===== config.mk =====
export PLATFORM = asap7
export DESIGN_NAME = uart_rx
export DESIGN_NICKNAME = d
export VERILOG_FILES = /design/src/rtl/uart_pkg.sv /design/src/rtl/uart_rx_sampler.sv /design/src/rtl/uart_rx.sv
export SDC_FILE = /design/constraint.sdc
export NUM_CORES = 1
export LEC_CHECK = 0
export ABC_CLOCK_PERIOD_IN_PS = 292
export BUFFER_PORTS_ARGS = -buffer_cell BUFx3_ASAP7_75t_R
export CAP_MARGIN = 20
export CELL_PAD_IN_SITES_DETAIL_PLACEMENT = 0
export CELL_PAD_IN_SITES_GLOBAL_PLACEMENT = 2
export CORE_ASPECT_RATIO = 1.5
export CORE_MARGIN = 1.2
export CORE_UTILIZATION = 25
export CORNER = TC
export DETAILED_ROUTE_END_ITERATION = 8
export PLACE_DENSITY = 0.55
export SLEW_MARGIN = 5
export SYNTH_ARGS = -nofsm -noshare
export SYNTH_HDL_FRONTEND = slang
export SYNTH_SLANG_ARGS = --single-unit

===== constraint.sdc =====
# times in ps, capacitances in fF
create_clock -name CLK -period 292 [get_ports CLK]
set_clock_uncertainty 20 [all_clocks]
set_input_delay 14.6 -clock CLK [delete_from_list [all_inputs] [get_ports CLK]]
set_output_delay 14.6 -clock CLK [all_outputs]
set_load 2 [all_outputs]

===== src/rtl/uart_pkg.sv =====
// Shared UART definitions: frame states, parity types, legal oversampling ratios
// and small helpers used by the receiver datapath.
package uart_pkg;

    typedef enum logic [2:0] {
        ST_IDLE   = 3'd0,
        ST_START  = 3'd1,
        ST_DATA   = 3'd2,
        ST_PARITY = 3'd3,
        ST_STOP   = 3'd4
    } uart_state_e;

    localparam logic PAR_EVEN = 1'b0;
    localparam logic PAR_ODD  = 1'b1;

    localparam logic [5:0] PRESCALE_8  = 6'd8;
    localparam logic [5:0] PRESCALE_16 = 6'd16;
    localparam logic [5:0] PRESCALE_32 = 6'd32;

    // Any ratio other than 16 or 32 falls back to 8.
    function automatic logic [5:0] legal_prescale(input logic [5:0] p);
        logic [5:0] r;
        case (p)
            PRESCALE_16: r = PRESCALE_16;
            PRESCALE_32: r = PRESCALE_32;
            default:     r = PRESCALE_8;
        endcase
        return r;
    endfunction

    function automatic logic maj3(input logic [2:0] s);
        return (s[0] & s[1]) | (s[0] & s[2]) | (s[1] & s[2]);
    endfunction

endpackage


===== src/rtl/uart_rx_sampler.sv =====
// Per-bit oversampling counter with three mid-bit samples and a 2-of-3 vote.
// edge_cnt always equals the index of the current clock edge within the bit.
module uart_rx_sampler
    import uart_pkg::*;
(
    input  logic       clk_i,
    input  logic       rst_i,
    input  logic       start_i,
    input  logic       active_i,
    input  logic [5:0] prescale_i,
    input  logic       rx_i,
    output logic       sampled_bit_o,
    output logic       bit_done_o,
    output logic       sample_valid_o
);

    logic [5:0] edge_cnt_q;
    logic [5:0] edge_cnt_d;
    logic [2:0] smp_q;
    logic [2:0] smp_d;
    logic [5:0] half_s;
    logic [5:0] last_s;

    assign half_s = {1'b0, prescale_i[5:1]};
    assign last_s = prescale_i - 6'd1;

    // Next edge count and sample capture.
    always_comb begin
        edge_cnt_d = edge_cnt_q;
        smp_d      = smp_q;
        if (start_i) begin
            // The detect edge itself was edge 0 of the start bit.
            edge_cnt_d = 6'd1;
        end else if (active_i) begin
            if (edge_cnt_q == last_s) begin
                edge_cnt_d = 6'd0;
            end else begin
                edge_cnt_d = edge_cnt_q + 6'd1;
            end
        end else begin
            edge_cnt_d = 6'd0;
        end

        if (active_i) begin
            if (edge_cnt_q == half_s - 6'd1) begin
                smp_d[0] = rx_i;
            end else if (edge_cnt_q == half_s) begin
                smp_d[1] = rx_i;
            end else if (edge_cnt_q == half_s + 6'd1) begin
                smp_d[2] = rx_i;
            end else begin
                smp_d = smp_q;
            end
        end else begin
            smp_d = smp_q;
        end
    end

    // Counter and sample registers.
    always_ff @(posedge clk_i) begin
        if (rst_i) begin
            edge_cnt_q <= 6'd0;
            smp_q      <= 3'b000;
        end else begin
            edge_cnt_q <= edge_cnt_d;
            smp_q      <= smp_d;
        end
    end

    assign sampled_bit_o  = maj3(smp_q);
    assign bit_done_o     = active_i && (edge_cnt_q == last_s);
    assign sample_valid_o = active_i && (edge_cnt_q >= half_s + 6'd2);

endmodule


===== src/rtl/uart_rx.sv =====
// UART receiver: frame FSM, LSB-first deserializer, parity and stop checks.
// Configuration is captured at each frame start so mid-frame changes are ignored.
module uart_rx
    import uart_pkg::*;
#(
    parameter int DATA_WIDTH = 8
) (
    input  logic                  CLK,
    input  logic                  RST,
    input  logic                  RX_IN,
    input  logic [5:0]            PRESCALE,
    input  logic                  PAR_EN,
    input  logic                  PAR_TYP,
    output logic [DATA_WIDTH-1:0] P_DATA,
    output logic                  DATA_VALID,
    output logic                  PAR_ERR,
    output logic                  STP_ERR
);

    localparam int CW = (DATA_WIDTH > 1) ? $clog2(DATA_WIDTH) : 1;
    localparam logic [CW-1:0] LAST_BIT = CW'(DATA_WIDTH - 1);

    localparam logic [2:0] S_IDLE   = ST_IDLE;
    localparam logic [2:0] S_START  = ST_START;
    localparam logic [2:0] S_DATA   = ST_DATA;
    localparam logic [2:0] S_PARITY = ST_PARITY;
    localparam logic [2:0] S_STOP   = ST_STOP;

    logic [2:0]            state_q,   state_d;
    logic [CW-1:0]         bit_cnt_q, bit_cnt_d;
    logic [DATA_WIDTH-1:0] shift_q,   shift_d;
    logic                  par_err_q, par_err_d;
    logic [5:0]            p_q,       p_d;
    logic                  par_en_q,  par_en_d;
    logic                  par_typ_q, par_typ_d;
    logic [DATA_WIDTH-1:0] p_data_q,  p_data_d;
    logic                  dv_q,      dv_d;
    logic                  pe_q,      pe_d;
    logic                  se_q,      se_d;

    logic frame_start_s;
    logic sampled_bit_s;
    logic bit_done_s;
    logic sample_valid_s;
    logic bit_end_s;
    logic exp_par_s;
    logic stp_bad_s;

    uart_rx_sampler u_sampler (
        .clk_i          (CLK),
        .rst_i          (RST),
        .start_i        (frame_start_s),
        .active_i       (state_q != S_IDLE),
        .prescale_i     (p_q),
        .rx_i           (RX_IN),
        .sampled_bit_o  (sampled_bit_s),
        .bit_done_o     (bit_done_s),
        .sample_valid_o (sample_valid_s)
    );

    assign bit_end_s = bit_done_s & sample_valid_s;
    assign exp_par_s = (^shift_q) ^ (par_typ_q == PAR_ODD);
    assign stp_bad_s = ~sampled_bit_s;

    // Frame sequencing, deserializing and error evaluation.
    always_comb begin
        state_d       = state_q;
        bit_cnt_d     = bit_cnt_q;
        shift_d       = shift_q;
        par_err_d     = par_err_q;
        p_d           = p_q;
        par_en_d      = par_en_q;
        par_typ_d     = par_typ_q;
        p_data_d      = p_data_q;
        dv_d          = 1'b0;
        pe_d          = 1'b0;
        se_d          = 1'b0;
        frame_start_s = 1'b0;

        case (state_q)
            S_IDLE: begin
                if (!RX_IN) begin
                    frame_start_s = 1'b1;
                end else begin
                    state_d = S_IDLE;
                end
            end
            S_START: begin
                if (bit_end_s) begin
                    state_d = sampled_bit_s ? S_IDLE : S_DATA;
                end else begin
                    state_d = S_START;
                end
            end
            S_DATA: begin
                if (bit_end_s) begin
                    shift_d = {sampled_bit_s, shift_q[DATA_WIDTH-1:1]};
                    if (bit_cnt_q == LAST_BIT) begin
                        bit_cnt_d = {CW{1'b0}};
                        state_d   = par_en_q ? S_PARITY : S_STOP;
                    end else begin
                        bit_cnt_d = bit_cnt_q + {{(CW-1){1'b0}}, 1'b1};
                    end
                end else begin
                    state_d = S_DATA;
                end
            end
            S_PARITY: begin
                if (bit_end_s) begin
                    par_err_d = (sampled_bit_s != exp_par_s);
                    state_d   = S_STOP;
                end else begin
                    state_d = S_PARITY;
                end
            end
            S_STOP: begin
                if (bit_end_s) begin
                    pe_d = par_err_q;
                    se_d = stp_bad_s;
                    if (!par_err_q && !stp_bad_s) begin
                        dv_d     = 1'b1;
                        p_data_d = shift_q;
                    end else begin
                        p_data_d = p_data_q;
                    end
                    // A low line on the final stop edge is already the next start bit.
                    if (!RX_IN) begin
                        frame_start_s = 1'b1;
                    end else begin
                        state_d = S_IDLE;
                    end
                end else begin
                    state_d = S_STOP;
                end
            end
            default: begin
                state_d = S_IDLE;
            end
        endcase

        if (frame_start_s) begin
            state_d   = S_START;
            bit_cnt_d = {CW{1'b0}};
            par_err_d = 1'b0;
            p_d       = legal_prescale(PRESCALE);
            par_en_d  = PAR_EN;
            par_typ_d = PAR_TYP;
        end else begin
            par_typ_d = par_typ_q;
        end
    end

    // State, datapath and registered outputs.
    always_ff @(posedge CLK) begin
        if (RST) begin
            state_q   <= S_IDLE;
            bit_cnt_q <= {CW{1'b0}};
            shift_q   <= {DATA_WIDTH{1'b0}};
            par_err_q <= 1'b0;
            p_q       <= PRESCALE_8;
            par_en_q  <= 1'b0;
            par_typ_q <= PAR_EVEN;
            p_data_q  <= {DATA_WIDTH{1'b0}};
            dv_q      <= 1'b0;
            pe_q      <= 1'b0;
            se_q      <= 1'b0;
        end else begin
            state_q   <= state_d;
            bit_cnt_q <= bit_cnt_d;
            shift_q   <= shift_d;
            par_err_q <= par_err_d;
            p_q       <= p_d;
            par_en_q  <= par_en_d;
            par_typ_q <= par_typ_d;
            p_data_q  <= p_data_d;
            dv_q      <= dv_d;
            pe_q      <= pe_d;
            se_q      <= se_d;
        end
    end

    assign P_DATA     = p_data_q;
    assign DATA_VALID = dv_q;
    assign PAR_ERR    = pe_q;
    assign STP_ERR    = se_q;

endmodule


# [Word level (Yosys, flattened, before mapping)]
# Cells that the tools add are included.
[word_totals] ram_bits=0 latch_bits=0 mem_count=0 reg_bits=43 out_inout_bits=11 elab_cells=86 mem_bits_ro=0 input_bits=11
[classes] eq_ne=14 n_shift=0 div_mod_pow=0 muxes=19 reduce_logical=16 add_sub_neg=6 bitwise=13 mul=0 magnitude_cmp=1
[op_table] op="3-bit two-way mux" count=7
[op_table] op="6-bit == test" count=3
[op_table] op="3-bit one-hot mux with 5 select lines" count=1
[op_table] op="6-bit one-hot mux with 2 select lines" count=1
[op_table] op="8-bit parity" count=1
[op_table] op="1-bit two-way mux" count=7
[op_table] op="5-bit by 1-bit adder with 6-bit output (second input constant)" count=1
[op_table] op="5-bit by 2-bit adder with 6-bit output (second input constant)" count=1
[op_table] op="6-bit by 1-bit adder with 6-bit output (second input constant)" count=1
[op_table] op="3-bit by 2-bit == test with 1-bit output (second input constant)" count=2
[op_table] op="3-bit == test (second input constant)" count=2
[op_table] op="6-bit by 5-bit == test with 1-bit output" count=1
[op_table] op="6-bit by 5-bit == test with 1-bit output (second input constant)" count=1
[op_table] op="6-bit == test (second input constant)" count=1
[op_table] op="6-bit greater-or-equal comparator" count=1
[op_table] op="1-bit inverter" count=6
[op_table] op="2-bit AND reduction" count=3
[op_table] op="3-bit AND reduction" count=2
[op_table] op="5-bit by 1-bit subtractor with 6-bit output (second input constant)" count=1
[op_table] op="6-bit by 1-bit subtractor with 6-bit output (second input constant)" count=1
[op_table] op="1-bit bitwise AND" count=4
[op_table] op="2-bit two-way mux" count=2
[op_table] op="4-bit inequality test (second input constant)" count=1
[op_table] op="4-bit AND reduction" count=1
[op_table] op="14 further kinds" count=17

# [Longest topological paths before layout]
[depth] word_depth=7 mapped_depth=7 mapped_depth_nobuf=5

# [Cells and area by module]
# From an unflattened synthesis, not the netlist that was laid out.
[hier_totals] hier_cells=311 area_unflattened_um2=38.068
[modules_own_cells] mod="uart_rx" seq_area_each_um2=9.040 cells_per_inst=174 n_inst=1 area_per_inst_um2=22.249
[modules_own_cells] mod="uart_rx_sampler" seq_area_each_um2=2.624 cells_per_inst=137 n_inst=1 area_per_inst_um2=15.819

# [Worst setup path before layout]
# OpenSTA, ideal clock, no wires.
[synth_path] path_type="register -> register" startpoint="register p_q[3]" endpoint="register state_q[0]" arrival_ps=255.9 required_ps=252.0 setup_time_ps=20.0 path_slack_ps=-4.0 stages_incl_launch_ff=7 synth_period_minus_slack_ps=296.0 path_buffers=1 path_cell_list="DFFHQNx1 -> BUFx3 -> XNOR2x2 -> OR4x1 -> AO31x2 -> NAND2x1 -> OA31x2"
[synth_between] elab_chain_cells=7 word_cells_on_any_way=16 cone_classes="add/sub: 2; order compare: 1; eq/ne: 2; mux: 8; bitwise: 1; reduce/logical: 2"
[synth_rtl] element="start, declared" line="uart_rx.sv:33" rtl="logic [5:0] p_q, p_d;"
[synth_rtl] element="start signal, assigned" line="uart_rx.sv:172" rtl="p_q <= p_d;"
[synth_rtl] element="5-bit by 2-bit adder with 6-bit output or 6-bit by 1-bit subtractor with 6-bit output (tied branches)" line="uart_rx_sampler.sv:72, uart_rx_sampler.sv:25"
[synth_rtl] element="6-bit greater-or-equal comparator or 6-bit == test (tied branches)" line="uart_rx_sampler.sv:72, uart_rx_sampler.sv:71"
[synth_rtl] element="1-bit logical AND, on equally long branches" line="uart_rx_sampler.sv:72, uart_rx_sampler.sv:71"
[synth_rtl] element="1-bit bitwise AND *" line="uart_rx.sv:61" rtl="assign bit_end_s = bit_done_s & sample_valid_s;"
[synth_rtl] element="1-bit two-way mux, or another cell as far along" line="uart_rx.sv:117" rtl="if (bit_end_s) begin"
[synth_rtl] element="1-bit one-hot mux with 2 select lines or 3-bit one-hot mux with 5 select lines (tied branches)" line="uart_rx.sv:80" rtl="case (state_q)"
[synth_rtl] element="4-bit inequality test (no source line) or 1-bit two-way mux (tied branches)"
[synth_rtl] element="end signal, assigned" line="uart_rx.sv:168" rtl="state_q <= state_d;"
[synth_rtl] element="end, declared" line="uart_rx.sv:29" rtl="logic [2:0] state_q, state_d;"
# Every way passes the cells marked *; elsewhere a longest branch is shown, timed or not.
# A chain may end at the register's enable or synchronous reset.

# [Worst setup path after layout]
[layout_path] startpoint="register p_q[5]" endpoint="register p_data_q[0] (netlist: P_DATA[0])"
[layout_between] elab_chain_cells=5 word_cells_on_any_way=8 cone_classes="add/sub: 2; order compare: 1; eq/ne: 1; bitwise: 1; reduce/logical: 3"
[layout_rtl] element="5-bit by 2-bit adder with 6-bit output or 6-bit by 1-bit subtractor with 6-bit output (tied branches)" line="uart_rx_sampler.sv:72, uart_rx_sampler.sv:25"
[layout_rtl] element="6-bit greater-or-equal comparator or 6-bit == test (tied branches)" line="uart_rx_sampler.sv:72, uart_rx_sampler.sv:71"
[layout_rtl] element="1-bit logical AND, on equally long branches" line="uart_rx_sampler.sv:72, uart_rx_sampler.sv:71"
[layout_rtl] element="1-bit bitwise AND *" line="uart_rx.sv:61"
[layout_rtl] element="3-bit AND reduction (no source line) *"
[layout_rtl] element="end signal, assigned" line="uart_rx.sv:163" rtl="p_data_q <= {DATA_WIDTH{1'b0}};"
[layout_rtl] element="end signal, assigned" line="uart_rx.sv:175" rtl="p_data_q <= p_data_d;"
[layout_rtl] element="end, declared" line="uart_rx.sv:36" rtl="logic [DATA_WIDTH-1:0] p_data_q, p_data_d;"
# Marks and branches as above.

==> flow_summary.toml <==
[timing]
timing.fmax_ghz = 3.33
rsz0062_at_grt = "true"
hold_slack_ps = 3.96
setup_violations = 16
worst_slack_ps = -8.12
hold_viol = 0
min_period_ps = 300
report.final.slew_viol_count = 0
fin_setup_tns_ps = -78.2
worstMarginPinSlew_ps = 63.9
slew_headroom = 0.800
fin_crit_sh = 1.03

[clock_network]
cts_buffers = 5
cts_tree = "built"
cts_buffer_depth = 2
clock-sinks = 40
clk_transition_reported_paths_ps = 27
insertion_delay_ps = 58
cts_max_level = 2
cts-root-buf = "BUFx4"

[final_layout]
nets = 327
num_antenna_cells = 0
drive_gt1_frac = 0.445
fillers = 636
areaGrowthSynthToFinish_pct = 27.7

[place]
port_buffers = 21
place.gp.congestion = 0.517
dp_hpwl_um = 525

[synth]
postSynthNetCount = 265
synthCells = 254
ys_warn_count = 1
yosysUniqueCellTypes = 30
synth_area_um2 = 33.0
yosysSeqAreaShare = 0.353
syn_avg_cell_area_um2 = 0.130
synth-seq-cells = 40

[drt]
wirelength_um = 680
ant_nets = 0
drt-initial-drc-count = 36
drc_errors = 0
vias = 2300
vias_per_cell = 5.49
avgRoutedWirePerCell_um = 1.62
first_pass_iters = 3

[floorplanning]
num_rows = 51
dieWidth_um = 11.8
die-area_um2 = 194
io_pins = 22
fp.dieH_um = 16.5
core_um2 = 128
initial_utilization = 0.258

[setup_path]
cp.arrival_ps = 333
setup.worst_path.start_class = "flop"
cp_max_fo = 8
cp-end-kind = "flop"
required_ps = 325
critPathKind = "flop to flop"

[power]
power_density_nw_per_um2 = 7930
peakVddDrop_mv = 2.47
p_leak_nw = 42.8

[global_routing]
gr-total-overflow = 0
track_usage = 0.0446
grt_max_degree = 16
first_global_vias = 2227
grt_first_pass_wirelength_um = 1080

[run_status]
outcome = "finished with violations"
violations = "setup timing"

[flow_run]
drv_cap = 0

[min_path]
hold_class = "input port to flop"
[where the power goes]
part | leakage [nW] | internal (W) | total, W | switching, W
sequential | 8.82 | 0.000163 | 0.000165 | 0.00000185
combinational | 32.3 | 0.0000149 | 0.0000278 | 0.0000129
clock | 1.70 | 0.0000808 | 0.000142 | 0.0000609
[repair_timing]
item / 4_1_cts / 5_1_grt
pin swaps: 7 / 9
setup buffers: 1 / 2
gates resized for setup: 0 / 2
endpoints found under the hold margin: 18 / 0
endpoints found under the setup margin: 23 / 30
hold buffers: 19 / 0
[layout make-up]
type | instances | area (um2) | share of cell area
clock inverters | 1 | 0.0729 | 0.00173
multi-input cells | 157 | 18.2 | 0.433
flip-flops and latches | 40 | 11.7 | 0.277
clock buffers | 7 | 1.15 | 0.0273
well taps | 102 | 2.97 | 0.0706
repair buffers | 71 | 6.23 | 0.148
inverters | 41 | 1.79 | 0.0426
[synthesized netlist by cell type]
library cell	instances	area (um2)
AND2x2	6	0.525
AND3x1	25	2.19
AND4x1	2	0.204
AND4x2	1	0.117
AND5x1	1	0.117
AO21x1	6	0.525
AO31x2	4	0.933
AOI211x1	9	1.57
AOI21x1	6	0.700
AOI22x1	1	0.146
BUFx2	9	0.656
BUFx3	5	0.437
BUFx6f	2	0.292
DFFHQNx1	40	11.7
INVx1	41	1.79
MAJx2	1	0.131
NAND2x1	11	0.962
NAND2x2	1	0.146
NOR2x1	4	0.350
NOR3x1	2	0.321
OA211x2	15	1.75
OA21x2	6	0.612
OA31x2	2	0.437
OAI21x1	2	0.233
OR2x2	3	0.262
OR3x1	21	1.84
OR4x1	7	0.714
XNOR2x2	13	2.08
XOR2x1	1	0.175
XOR2x2	7	1.12
[cells by family (layout without fill, tap and decap cells)]
| kind of cell | count (synthesis) | in the layout | synth area share |
|---|---|---|---|
| buffers and inverters | 57 | 120 | 0.0963 |
| and+or+nand+nor | 84 | 84 | 0.235 |
| xor gates and xnor gates | 21 | 21 | 0.102 |
| DFF | 40 | 40 | 0.353 |
| adders and majority gates | 1 | 1 | 0.00398 |
| AOI/OAI and AO/OA | 51 | 51 | 0.209 |
[per-stage QoR]
step / instance area [um2] / total power, W / instances / setup WS, ps / util
floorplan: 33.1 / 0.000189 / 254 / -1.63 / -
global placement: 39.2 / 0.000196 / 389 / -11.1 / 0.307
detailed placement: 39.2 / 0.000196 / 389 / -14.6 / 0.307
CTS: 41.9 / 0.000338 / 417 / -8.15 / 0.328
global route: 42.1 / 0.000344 / 419 / -15.7 / 0.329
finish: 42.1 / 0.000334 / 419 / -8.12 / 0.329
[registers in the layout (all words and copies together), names as in the netlist]
register,flops
STP_ERR,1
P_DATA,8
PAR_ERR,1
par_err_q,1
state_q,3
shift_q,8
p_q,3
u_sampler.smp_q,3
par_typ_q,1
par_en_q,1
u_sampler.edge_cnt_q,6
DATA_VALID,1
bit_cnt_q,3
[critical path, cell delays in order, from the launching register on]
cell and delay, ps:
DFFHQNx1 70, XOR2x1 38, OR4x1 48, AO31x2 32, BUFx6f 23, OR3x1 28
OA211x2 35
[path summary, 6_finish.rpt]
kind	start	to	slack, ps	cells after the start
max	p_q[5]	P_DATA[0]	-8	6
max reg2reg	p_q[5]	P_DATA[0]	-8	6
min reg2reg	par_err_q	PAR_ERR	43	2
min	PAR_TYP	par_typ_q	4	6
[layout by cell type, fill, tap and decap left out, types with 4 or more instances in the layout]
master    instances
BUFx3            47
INVx1            41
DFFHQNx1         39
AND3x1           24
OR3x1            21
BUFx2            19
OA211x2          15
XNOR2x2          13
NAND2x1          10
AOI211x1          9
OR4x1             7
XOR2x2            7
OA21x2            6
AND2x2            6
AO21x1            6
AOI21x1           6
BUFx4             5
BUFx6f            5
AO31x2            4
NOR2x1            4
[routing by layer]
metal	GRT usage	part of all wire	wire [um]
M7	0	0	0
M6	0	0	0
M5	0.0138	0.024	16
M4	0.0127	0.034	23
M3	0.109	0.59	399
M2	0.0773	0.35	240
Power figures use the tool's default switching activity.
